$ cat src/rtl/ov7670_pkg.sv
// Shared definitions for the OV7670 SCCB configuration sequencer.
package ov7670_pkg;

  localparam logic [15:0] SCCB_END        = 16'hFFFF;
  localparam logic [7:0]  SCCB_DELAY_ADDR = 8'hF0;
  localparam logic [7:0]  DEV_ID_DEFAULT  = 8'h42;

  // Entries available in the parameter-supplied replacement table.
  localparam int unsigned ROM_OVR_DEPTH = 8;

  typedef enum logic [2:0] {
    IDLE,
    LOAD,
    START,
    BIT,
    STOP,
    GAP,
    DELAY,
    FINISH
  } sccb_state_t;

  // Ninth bit of each 9-bit phase is the don't-care/ACK slot.
  function automatic logic is_ack_slot(input logic [4:0] b);
    return (b == 5'd8) || (b == 5'd17) || (b == 5'd26);
  endfunction

endpackage

$ cat src/rtl/ov7670_reg_rom.sv
// Combinational OV7670 register table (RGB565, QVGA); entry = {reg_addr, reg_data}.
// A parameter-supplied table may replace the camera set for short test runs.
module ov7670_reg_rom
  import ov7670_pkg::*;
#(
  parameter bit                            USE_OVERRIDE   = 1'b0,
  parameter logic [ROM_OVR_DEPTH*16-1:0]   OVERRIDE_TABLE = '1
) (
  input  logic [7:0]  index,
  output logic [15:0] entry
);

  logic [15:0] cam_entry;

  always_comb begin
    case (index)
      8'd0:    cam_entry = 16'h1280;  // COM7 soft reset
      8'd1:    cam_entry = 16'hF00A;  // wait 10 ms for the reset to settle
      8'd2:    cam_entry = 16'h1214;  // COM7 QVGA + RGB
      8'd3:    cam_entry = 16'h40D0;  // COM15 RGB565, full range
      8'd4:    cam_entry = 16'h8C00;
      8'd5:    cam_entry = 16'h1101;
      8'd6:    cam_entry = 16'h0C04;
      8'd7:    cam_entry = 16'h3E19;
      8'd8:    cam_entry = 16'h7211;
      8'd9:    cam_entry = 16'h73F1;
      8'd10:   cam_entry = 16'hA202;
      8'd11:   cam_entry = 16'h1716;
      8'd12:   cam_entry = 16'h1804;
      8'd13:   cam_entry = 16'h3224;
      8'd14:   cam_entry = 16'h1902;
      8'd15:   cam_entry = 16'h1A7A;
      8'd16:   cam_entry = 16'h030A;
      8'd17:   cam_entry = 16'h1500;
      8'd18:   cam_entry = 16'h3A04;
      8'd19:   cam_entry = 16'h3DC0;
      8'd20:   cam_entry = 16'h4F80;
      8'd21:   cam_entry = 16'h5080;
      8'd22:   cam_entry = 16'h5100;
      8'd23:   cam_entry = 16'h5222;
      8'd24:   cam_entry = 16'h535E;
      8'd25:   cam_entry = 16'h5480;
      8'd26:   cam_entry = 16'h589E;
      8'd27:   cam_entry = 16'h13E7;
      8'd28:   cam_entry = 16'h6B4A;
      default: cam_entry = SCCB_END;
    endcase
  end

  always_comb begin
    entry = cam_entry;
    if (USE_OVERRIDE) begin
      entry = (index[7:3] == '0) ? OVERRIDE_TABLE[{index[2:0], 4'b0000} +: 16] : SCCB_END;
    end
  end

endmodule

$ cat src/rtl/ov7670_sccb_config.sv
// Walks the register ROM and issues one SCCB 3-phase write per entry.
// The board level maps the open-drain pin as SIOD = siod_oe ? 1'b0 : 1'bz.
module ov7670_sccb_config
  import ov7670_pkg::*;
#(
  parameter int unsigned                 CLK_HZ       = 24_000_000,
  parameter int unsigned                 SCCB_HZ      = 100_000,
  parameter logic [7:0]                  DEV_ID       = DEV_ID_DEFAULT,
  parameter int unsigned                 GAP_QUARTERS = 8,
  parameter bit                          ROM_OVERRIDE = 1'b0,
  parameter logic [ROM_OVR_DEPTH*16-1:0] ROM_TABLE    = '1
) (
  input  logic       clk,
  input  logic       reset,
  input  logic       start,
  output logic       sioc,
  output logic       siod_oe,
  output logic       busy,
  output logic       done,
  output logic [7:0] index
);

  localparam int unsigned QDIV     = CLK_HZ / (4 * SCCB_HZ);
  localparam int unsigned MS_CYC   = CLK_HZ / 1000;
  localparam logic [4:0]  LAST_BIT = 5'd26;

  sccb_state_t state, state_n;
  logic [31:0] qcnt, qcnt_n;
  logic [1:0]  q, q_n;
  logic [4:0]  bit_cnt, bit_n;
  logic [26:0] sh, sh_n;
  logic [31:0] gap_cnt, gap_n;
  logic [31:0] dly_cnt, dly_n;
  logic [7:0]  index_n;
  logic        busy_n, done_n, sioc_n, oe_n;
  logic        timed, tick, advance;
  logic [15:0] rom_entry;

  ov7670_reg_rom #(
    .USE_OVERRIDE   (ROM_OVERRIDE),
    .OVERRIDE_TABLE (ROM_TABLE)
  ) u_rom (
    .index (index),
    .entry (rom_entry)
  );

  // Quarter divider restarts on entry to START so every quarter is full length.
  assign timed = (state == START) || (state == BIT) || (state == STOP) || (state == GAP);
  assign tick  = timed && (qcnt == QDIV - 1);

  always_comb begin
    state_n = state;
    qcnt_n  = (timed && !tick) ? qcnt + 32'd1 : '0;
    q_n     = q;
    bit_n   = bit_cnt;
    sh_n    = sh;
    gap_n   = gap_cnt;
    dly_n   = dly_cnt;
    index_n = index;
    busy_n  = busy;
    done_n  = done;
    advance = 1'b0;

    case (state)
      IDLE: begin
        if (start) begin
          state_n = LOAD;
          index_n = '0;
          busy_n  = 1'b1;
          done_n  = 1'b0;
        end
      end
      LOAD: begin
        q_n   = '0;
        bit_n = '0;
        gap_n = '0;
        if (rom_entry == SCCB_END) begin
          state_n = FINISH;
        end else if (rom_entry[15:8] == SCCB_DELAY_ADDR) begin
          state_n = DELAY;
          dly_n   = 32'(rom_entry[7:0]) * MS_CYC;
        end else begin
          state_n = START;
          sh_n    = {DEV_ID, 1'b0, rom_entry[15:8], 1'b0, rom_entry[7:0], 1'b0};
        end
      end
      START: begin
        if (tick) state_n = BIT;
      end
      BIT: begin
        if (tick) begin
          q_n = q + 2'd1;
          if (q == 2'd3) begin
            if (bit_cnt == LAST_BIT) begin
              state_n = STOP;
            end else begin
              bit_n = bit_cnt + 5'd1;
              sh_n  = {sh[25:0], 1'b0};
            end
          end
        end
      end
      STOP: begin
        if (tick) begin
          if (q == 2'd2) begin
            state_n = GAP;
            q_n     = '0;
          end else begin
            q_n = q + 2'd1;
          end
        end
      end
      GAP: begin
        if (tick) begin
          if (gap_cnt + 32'd1 >= GAP_QUARTERS) advance = 1'b1;
          else gap_n = gap_cnt + 32'd1;
        end
      end
      DELAY: begin
        if (dly_cnt <= 32'd1) advance = 1'b1;
        else dly_n = dly_cnt - 32'd1;
      end
      FINISH: begin
        state_n = IDLE;
        busy_n  = 1'b0;
        done_n  = 1'b1;
      end
      default: state_n = IDLE;
    endcase

    if (advance) begin
      if (index == 8'hFF) begin
        state_n = FINISH;
      end else begin
        state_n = LOAD;
        index_n = index + 8'd1;
      end
    end

    // Bus pins are a registered function of the next state and quarter.
    sioc_n = 1'b1;
    oe_n   = 1'b0;
    case (state_n)
      START: oe_n = 1'b1;
      BIT: begin
        sioc_n = q_n[1];
        oe_n   = ~sh_n[26] & ~is_ack_slot(bit_n);
      end
      STOP: begin
        sioc_n = (q_n != 2'd0);
        oe_n   = (q_n != 2'd2);
      end
      default: ;
    endcase
  end

  always_ff @(posedge clk or posedge reset) begin
    if (reset) begin
      state   <= IDLE;
      qcnt    <= '0;
      q       <= '0;
      bit_cnt <= '0;
      sh      <= '0;
      gap_cnt <= '0;
      dly_cnt <= '0;
      index   <= '0;
      busy    <= 1'b0;
      done    <= 1'b0;
      sioc    <= 1'b1;
      siod_oe <= 1'b0;
    end else begin
      state   <= state_n;
      qcnt    <= qcnt_n;
      q       <= q_n;
      bit_cnt <= bit_n;
      sh      <= sh_n;
      gap_cnt <= gap_n;
      dly_cnt <= dly_n;
      index   <= index_n;
      busy    <= busy_n;
      done    <= done_n;
      sioc    <= sioc_n;
      siod_oe <= oe_n;
    end
  end

endmodule

$ cat config.mk
export PLATFORM = asap7
export DESIGN_NAME = ov7670_sccb_config
export DESIGN_NICKNAME = d
export VERILOG_FILES = /design/src/rtl/ov7670_pkg.sv /design/src/rtl/ov7670_reg_rom.sv /design/src/rtl/ov7670_sccb_config.sv
export SDC_FILE = /design/constraint.sdc
export NUM_CORES = 1
export LEC_CHECK = 0
export ABC_AREA = 0
export BUFFER_PORTS_ARGS = -buffer_cell BUFx2_ASAP7_75t_R
export CORE_MARGIN = 1
export CORE_UTILIZATION = 30
export CORNER = BC
export DETAILED_ROUTE_END_ITERATION = 6
export SLEW_MARGIN = 20
export SYNTH_ARGS = -nofsm -noshare
export SYNTH_HDL_FRONTEND = slang
export SYNTH_SLANG_ARGS = --single-unit
$ cat constraint.sdc
# times in ps, capacitances in fF
create_clock -name clk -period 994 [get_ports clk]
set_input_delay 149.1 -clock clk [delete_from_list [all_inputs] [get_ports clk]]
set_output_delay 149.1 -clock clk [all_outputs]
set_load 1 [all_outputs]
==> impl_metrics.toml, run 1 <==
[outcome]
outcome = "finished, final reports clean"

[placed_design]
dp_hpwl_mm = 2.01
dp.cells = 1357
place_congestion = 0.566
io_buffers = 14

[timing]
slew_headroom_pct = 25.0
timing_hold_violations_final = 0
setup_tns_ps = 0
tightest_slew_ps = 240
setup_violations = 0
fmax_mhz = 1370
rsz0062_at_grt = "false"
period_minus_slack_ps = 727
fin_crit_sh_pct = 73.2
fin_skew_ps = 9.33
slew_viol_final = 0

[yosys]
postSynthRegisterBits = 144
async_flop_share_pct = 100
synth_ff_type = "DFFASRHQNx1"
seq_area_frac_synth_pct = 37.3
syn_avg_cell_area_um2 = 0.133
synth_cells = 1104
synth_warnings = 1
netlist_area_um2 = 146
synth_cell_types = 43

[pwr]
ir_worst_vdd_mv = 2.46
power.density_nw_per_um2 = 6520
leakage_uw = 0.0890

[clocking]
cts_buffers = 17
cts_setup_buffers = 0
clkTransAtPathRegs_ps = 12
clk_latency_ps = 64
post_cts_resized = 0
numClockSinks = 144
cts_buffer_depth = 2
cts_tree = "built"
hold_buffers = 0
cts-htree-levels = 4
cts-root-buf = "BUFx8"

[worst_setup_path]
worstPathRequired_ps = 1036
r2r_start = "index[0]"
worstSetupStartpointType = "register"
critPathCaptureType = "register"
reg2reg_setup_slack_ps = 267
critPathKind = "reg2reg"
crit_path_start = "index[0]"
r2r-end = "dly_cnt[15]"
endpoint = "dly_cnt[15]"
critPathArrivalTime_ps = 769
rr_worst_depth = 16
path_max_fanout = 43

[finish]
nets = 1225
syn2layout_area_growth_pct = 9.80
utilization_pct = 33.3
stdcell_count = 1388
final_cell_mix = "DFFASRHQNx1, TIEHIx1, INVx1"
antenna_cells = 0
drive_gt1_share_pct = 25.4

[floorplanning]
dieHeight_um = 24.1
core_um2 = 482
die_w_um = 24.1
die_area_um2 = 580
rows = 81
boundaryPins = 15
start_util_pct = 30.4

[global_routing]
grt_overflow = 0
grtUsageTotal_pct = 6.06
grt_pass1_wl_mm = 4.70
grt_max_degree = 78
grt_pass1_vias = 9219

[routing]
totalWireLength_mm = 2.90
vias_per_cell = 7.50
vias = 10405
routedWlPerCell_um = 2.09
firstDrtPassIters = 4
remaining_drc_errors = 0
drt-initial-drc-count = 372
drt.antenna.violating_nets = 0

[job]
max_cap_violations = 0

[hold_path]
min_path_type = "reg2reg"
## metal layers
metal  up-vias  wire [um]  track usage (%)
M7           -          0                0
M6           0          0                0
M5           0         37             1.11
M4          32        235             1.69
M3         507       1400             11.5
M2        5927       1230             15.4
M1        3939          -                -
## registers in the layout, summed over array words and instances (netlist names), 2 cells and up
name     count
bit_cnt      5
dly_cnt     32
gap_cnt     32
index        8
q            2
qcnt        32
sh          26
state        3
## metrics by stage
step / cell area, um^2 / power [uW] / hold WS (ps) / setup slack (ps)
3_5_place_dp: 154 / 772 / 36.9 / 290
3_3_place_gp: 154 / 767 / 37.0 / 297
4_1_cts: 161 / 1050 / 26.7 / 282
6_report: 161 / 1050 / 29.8 / 267
5_1_grt: 161 / 1090 / 30.8 / 251
2_1_floorplan: 153 / 730 / 36.2 / 471
## worst max-delay path, stage by stage (launching register included)
cell,delay [ps]
DFFASRHQNx1,137
INVx1,113
OA211x2,66
OR3x1,29
INVx1,16
FAx1,68
INVx1,28
AO221x1,27
OA211x2,27
INVx1,14
FAx1,40
OA211x2,38
NAND2x1,10
OA211x2,23
AO32x1,21
XNOR2x2,22
AO221x1,17
## synthesized netlist by cell type (3+ instances only)
library cell  count  area share (%)
NOR3x1            4            0.44
AND5x1           13             1.0
AO21x1          103             6.2
OR2x4             4            0.32
OA211x2          28             2.2
AOI211x1          3            0.36
XNOR2x2          21             2.3
OR4x2             3            0.24
BUFx2            72             3.6
OR2x2            24             1.4
AO221x1          15             1.5
INVx1           105             3.1
NAND3x1           7            0.77
OR3x1            46             2.8
OR4x1            22             1.5
OR3x2             3            0.21
OR5x1             5            0.40
AND3x1           72             4.3
AOI22x1           3            0.30
OR3x4             3            0.27
NOR2x1           38             2.3
AND4x1           27             1.9
XOR2x2           20             2.2
OAI21x1          46             3.7
FAx1              8             1.1
OA21x2           56             3.9
NAND2x1          62             3.7
AO22x1            4            0.36
AND2x2           84             5.0
OA22x2            3            0.30
AOI21x1          23             1.8
AO32x1           18             1.4
OA222x2           3            0.36
OAI22x1           3            0.30
DFFASRHQNx1     144              37
## layout make-up
type / instances / area, um^2
Multi-Input combinational cell: 782 / 81.9
Clock inverter: 10 / 1.12
Tie cell: 144 / 6.30
Inverter: 105 / 4.62
Timing Repair Buffer: 20 / 1.60
Sequential cell: 144 / 54.6
Tap cell: 162 / 4.72
Clock buffer: 21 / 5.86
Fill cell: 2208 / 321
## power by group
part,total [uW],switching (uW),internal (uW)
Clock,278,104,174
Sequential,251,48.2,203
Combinational,518,253,264
## logic make-up after synthesis
logic type      Yosys count  share of synthesized area, %
flops                   144                          37.3
other cells               1                        0.0299
simple gates            419                          26.8
fa+ha+maj                 9                          1.21
buf+inv                 177                          6.73
compound gates          313                          23.5
xor+xnor                 41                          4.49
## worst min path at each step
stage          startpoint  cells after the start     end
2_1_floorplan      sh[18]                      1  sh[19]
3_3_place_gp       sh[21]                      1  sh[22]
3_5_place_dp       sh[22]                      1  sh[23]
4_1_cts            sh[23]                      1  sh[24]
5_1_grt            sh[23]                      1  sh[24]
6_report           sh[23]                      1  sh[24]
Power figures use the tool's default switching activity.
==> inputs of run 2 (changes only) <==
--- a/config.mk
+++ b/config.mk
@@ -5,7 +5,7 @@
 export SDC_FILE = /design/constraint.sdc
 export NUM_CORES = 1
 export LEC_CHECK = 0
-export ABC_AREA = 0
+export ABC_AREA = 1
 export BUFFER_PORTS_ARGS = -buffer_cell BUFx2_ASAP7_75t_R
 export CORE_MARGIN = 1
 export CORE_UTILIZATION = 30
==> constraint.sdc (replaced) <==
# times in ps, capacitances in fF
create_clock -name clk -period 580 [get_ports clk]
set_input_delay 87 -clock clk [delete_from_list [all_inputs] [get_ports clk]]
set_output_delay 87 -clock clk [all_outputs]
set_load 1 [all_outputs]
==> impl_metrics.toml, run 2 <==
[timing]
slew_viol_final = 0
fmax_mhz = 1970
tightest_slew_ps = 241
timing_hold_violations_final = 0
rsz0062_at_grt = "false"
setup_tns_ps = 0
setup_violations = 0
period_minus_slack_ps = 507
slew_headroom_pct = 24.5
fin_crit_sh_pct = 87.4
fin_skew_ps = 9.98

[worst_setup_path]
max_stage_delay_ps = 68
critPathTopFamily = "adder cells"
path_cells = "BUFx3, INVx6, NAND2x2, NAND2x1, NOR2x1, NOR2x1, OAI21x1, INVx1, FAx1, XOR2x2, FAx1, INVx1, OAI21x1, AOI21x1, NOR2x1, NOR2x1, OA21x2, OAI21x1, AOI21x1"
path_buf_inv = 4
crit_path_start = "index[1]"
critPathArrivalTime_ps = 548
critPathCaptureType = "register"
r2r_start = "index[1]"
worstPathRequired_ps = 621
slowest_stage = "DFFASRHQNx1"
worstSetupStartpointType = "register"
path_max_fanout = 10
cpMostUsedCell = "NOR2x1"
critPathKind = "reg2reg"

[outcome]
outcome = "finished, final reports clean"

[floorplanning]
core_um2 = 519
dieHeight_um = 25.0
start_util_pct = 30.5
rows = 84
boundaryPins = 15
die_w_um = 25.0
die_area_um2 = 623

[finish]
design_area_um2 = 175
final_cell_mix = "INVx1, NOR2x1, DFFASRHQNx1, TIEHIx1, NAND2x1"
syn2layout_area_growth_pct = 10.6
top_regs = "dly_cnt x32, gap_cnt x32, qcnt x32"
antenna_cells = 0
nets = 1404
drive_gt1_share_pct = 18.1
n_fill_cell = 2448
final_common_cell = "INVx1"

[global_routing]
grt_max_degree = 81
grtUsageTotal_pct = 6.21
grt_overflow = 0
grt_pass1_vias = 9978
grt_pass1_wl_mm = 5.05

[clocking]
cts_tree = "built"
cts_setup_buffers = 0
cts_buffers = 17
clkTransAtPathRegs_ps = 11
clk_latency_ps = 64
hold_buffers = 0
cts_buffer_depth = 2
post_cts_resized = 0
cts-htree-levels = 4
cts-root-buf = "BUFx8"
numClockSinks = 144

[pwr]
ir_worst_vdd_mv = 3.14
switchingPower_uw = 496
leakage_uw = 0.0999
clock_power_share_pct = 37.2
p_int_uw = 831
p_comb_share_pct = 32.1
seqPwrFrac_pct = 30.7
power.density_nw_per_um2 = 7590
switching_share_pct = 37.4

[placed_design]
io_buffers = 14
dp_hpwl_mm = 2.32
post_dp_cell_area_um2 = 168
place_congestion = 0.579

[routing]
wl_m2_mm = 1.32
vias_per_cell = 7.02
vias = 11056
drt.antenna.violating_nets = 0
drt-initial-drc-count = 260
m4WireLength_um = 231
dr.max_layer_used = "M5"
routedWlPerCell_um = 1.98
dr_wl_m3_mm = 1.54
totalWireLength_mm = 3.12
firstDrtPassIters = 4
remaining_drc_errors = 0

[yosys]
synth_warnings = 1
postSynthRegisterBits = 144
synth_area_leaders = "DFFASRHQNx1, NOR2x1, NAND2x1, AND3x1, INVx1"
async_flop_share_pct = 100
synth_cell_types = 48
syn_avg_cell_area_um2 = 0.127
seq_area_frac_synth_pct = 34.5
yosys-top-cells-count = "INVx1, NOR2x1, DFFASRHQNx1, NAND2x1, AND3x1"
synth_cells = 1246
netlist.area_leader.share_pct = 34.5
synth_ff_type = "DFFASRHQNx1"
netlist_area_um2 = 158
synth_top_area_cell = "DFFASRHQNx1"
synth_most_common_cell = "INVx1"

[hold_path]
min-delay-start = "busy"
min_path_type = "reg2reg"

[job]
max_cap_violations = 0
## run 2: changes by cell type after synthesis, sizes merged, moves of 12 or more
cell,previous run,this run
OR4,25,6
OA211,28,6
INV,105,204
OA21,56,42
NOR2,38,159
NAND2,62,112
AND2,85,56
OR3,52,5
AND3,72,99
OR2,28,4
AOI21,23,47
AO21,103,91
BUF,72,40
XOR2,20,44
## run 2: worst paths after layout
check / end / slack (ps) / cells after the start
max: dly_cnt[14] / 73 / 19
max reg2reg: dly_cnt[14] / 73 / 19
min in group asynchronous: gap_cnt[5] / 59 / 2
max in group asynchronous: sh[3] / 380 / 3
min: busy / 40 / 1
min reg2reg: busy / 40 / 1
## run 2: area by class of cell
type	count	area [um^2]	area share [%]
Clock buffer	20	5.79	3.31
Clock inverter	12	1.60	0.917
Inverter	204	9.30	5.32
Multi-Input combinational cell	857	90.5	51.7
Sequential cell	144	54.6	31.2
Tap cell	168	4.90	2.80
Tie cell	144	6.30	3.60
Timing Repair Buffer	25	1.98	1.13
## run 2: power groups by stage
stage	sequential, uW	clock (uW)	combinational (uW)
2_1_floorplan	394	0	401
5_1_grt	412	514	448
6_report	408	494	425
4_1_cts	408	502	426
3_3_place_gp	413	0	423
3_5_place_dp	413	0	426
## run 2: kinds of logic (layout without fill, tap and decap cells)
family | Yosys count | after routing | share of synthesized area (%)
DFF | 144 | 144 | 34.5
xor gates and xnor gates | 56 | 56 | 5.68
adders and majority gates | 8 | 8 | 1.03
other | 1 | 144 | 0.0276
AOI/OAI and AO/OA | 289 | 289 | 20.2
buffers and inverters | 244 | 261 | 8.28
and+or+nand+nor | 504 | 504 | 30.3
## run 2: per-layer routing
layer	vias to the layer above	global-route usage, %
M1	4247	-
M2	6308	15.3
M3	478	12.4
M4	23	1.61
M5	0	0.835
M6	0	0
M7	-	0
## run 2: through the flow
step / utilization (%) / instances / power [uW] / hold slack (ps) / worst slack [ps]
after floorplan: - / 1389 / 795 / 37.1 / 119
after global placement: 32.3 / 1542 / 835 / 38.6 / 82.0
after detailed placement: 32.3 / 1542 / 838 / 38.9 / 75.5
after CTS: 33.7 / 1574 / 1340 / 39.6 / 75.4
after global routing: 33.7 / 1574 / 1370 / 39.9 / 46.8
final: 33.7 / 1574 / 1330 / 39.7 / 72.8
==> inputs of run 3 (changes only) <==
--- a/config.mk
+++ b/config.mk
@@ -7,10 +7,13 @@
 export LEC_CHECK = 0
 export ABC_AREA = 1
 export BUFFER_PORTS_ARGS = -buffer_cell BUFx2_ASAP7_75t_R
+export CELL_PAD_IN_SITES_DETAIL_PLACEMENT = 1
+export CELL_PAD_IN_SITES_GLOBAL_PLACEMENT = 1
 export CORE_MARGIN = 1
 export CORE_UTILIZATION = 30
 export CORNER = BC
 export DETAILED_ROUTE_END_ITERATION = 6
+export PLACE_DENSITY_LB_ADDON = 0.1
 export SLEW_MARGIN = 20
 export SYNTH_ARGS = -nofsm -noshare
 export SYNTH_HDL_FRONTEND = slang
==> impl_metrics.toml, run 3 (synthesis results as in run 2) <==
[finish]
nets = 1405
antenna_cells = 0
final_cell_mix = "INVx1, NOR2x1, DFFASRHQNx1, TIEHIx1, NAND2x1"
n_fill_cell = 2998
drive_gt1_share_pct = 18.2
stdcell_count = 1575
seqCellArea_um2 = 54.6
multi_input_area_um2 = 90.5
top_regs = "dly_cnt x32, gap_cnt x32, qcnt x32"
syn2layout_area_growth_pct = 10.8
utilization_pct = 33.8
final_common_cell = "INVx1"

[routing]
firstDrtPassIters = 4
vias = 10926
remaining_drc_errors = 0
drt-initial-drc-count = 149
totalWireLength_mm = 3.54
routedWlPerCell_um = 2.25
vias_per_cell = 6.94
drt.antenna.violating_nets = 0

[timing]
timing_hold_violations_final = 0
setup_violations = 0
rsz0062_at_grt = "false"
slew_headroom_pct = 38.1
fin_skew_ps = 12.8
tightest_slew_ps = 198
fmax_mhz = 1890
fin_crit_sh_pct = 91.1
setup_tns_ps = 0
period_minus_slack_ps = 528
slew_viol_final = 0

[global_routing]
grtUsageTotal_pct = 7.20
grt_pass1_vias = 10458
grt_pass1_wl_mm = 5.60
grt_overflow = 0
grt_max_degree = 85

[worst_setup_path]
critPathCaptureType = "register"
critPathKind = "reg2reg"
path_max_fanout = 10
path_cells = "NAND2x2, NOR2x1, NOR2x1, AO21x1, NOR2x2, FAx1, XOR2x2, FAx1, INVx1, OAI21x1, AOI21x1, NOR3x2, AND2x2, OAI21x1, NAND2x1, AOI21x1"
worstSetupStartpointType = "register"
rr_worst_depth = 16
max_stage_delay_ps = 77
slowest_stage = "DFFASRHQNx1"
worstPathRequired_ps = 624
critPathArrivalTime_ps = 572

[pwr]
p_int_uw = 833
total_power_uw = 1330
power.density_nw_per_um2 = 7600
seqPwrFrac_pct = 30.7
clock_power_share_pct = 37.2
switchingPower_uw = 499
leakage_uw = 0.100
switching_share_pct = 37.4
p_comb_share_pct = 32.1
ir_worst_vdd_mv = 2.56

[clocking]
cts-root-buf = "BUFx8"
hold_buffers = 0
clk_latency_ps = 67
post_cts_resized = 0
cts_buffers = 17
clkTransAtPathRegs_ps = 10
cts_setup_buffers = 0
numClockSinks = 144
cts_buffer_depth = 2
cts_tree = "built"
cts-htree-levels = 4

[hold_path]
min_path_type = "in2async"

[placed_design]
dp.cells = 1543
place_congestion = 0.557
io_buffers = 14
dp_hpwl_mm = 2.69

[floorplanning]
boundaryPins = 15
core_um2 = 519
start_util_pct = 30.5
dieHeight_um = 25.0
rows = 84
die_w_um = 25.0
die_area_um2 = 623

[job]
max_cap_violations = 0

[outcome]
outcome = "finished, final reports clean"
==> run 3: cell count changes in the layout (fill, tap and decap cells not counted) <==
cell and change:
BUFx6f +1, INVx3 +4, INVx5 -3, BUFx2 -1
INVx4 -1, CKINVDCx6p67 +1
==> run 3: path summary, 6_finish.rpt <==
path,slack [ps],start,to
max reg2reg,52,index[0],dly_cnt[16]
max in group asynchronous,441,reset,qcnt[14]
max,52,index[0],dly_cnt[16]
min reg2reg,38,sh[24],sh[25]
min,37,reset,dly_cnt[24]
min in group clk,38,sh[24],sh[25]
==> run 3: power groups by stage <==
stage | sequential [uW] | clock (uW) | combinational, uW
after CTS | 410 | 506 | 432
after global placement | 415 | 0 | 430
after floorplan | 394 | 0 | 401
final | 409 | 495 | 428
after detailed placement | 414 | 0 | 431
after global routing | 414 | 522 | 453
==> run 3: routing by layer <==
layer  vias up  track usage (%)  wire length [um]
M4          38             1.73               130
M3         215             15.0              1810
M7           -                0                 0
M6           0                0                 0
M1        4248                -                 -
M2        6425             16.3              1520
M5           0             1.94                72
==> run 3: layout make-up <==
cell class / instances / area share, %
clock inverters: 13 / 1.06
clock buffers: 19 / 3.26
tie cells: 144 / 3.59
inverters: 204 / 5.31
repair buffers: 26 / 1.21
well taps: 168 / 2.79
multi-input cells: 857 / 51.6
flip-flops and latches: 144 / 31.1
==> run 3: stage by stage <==
stage | area, um^2 | setup WS (ps) | hold slack (ps)
after global placement | 168 | 68.8 | 39.4
after detailed placement | 168 | 61.4 | 39.8
after floorplan | 165 | 119 | 37.1
after CTS | 175 | 58.5 | 34.4
after global routing | 175 | 25.5 | 33.3
final | 175 | 51.6 | 37.3
==> run 3: worst max-delay path: cells and delay by family (launching register included) <==
kind	cells	cell delay, ps
fa+ha+maj	2	126
flops	1	77
buf+inv	1	20
compound gates	5	87
simple gates	7	147
xor+xnor	1	41
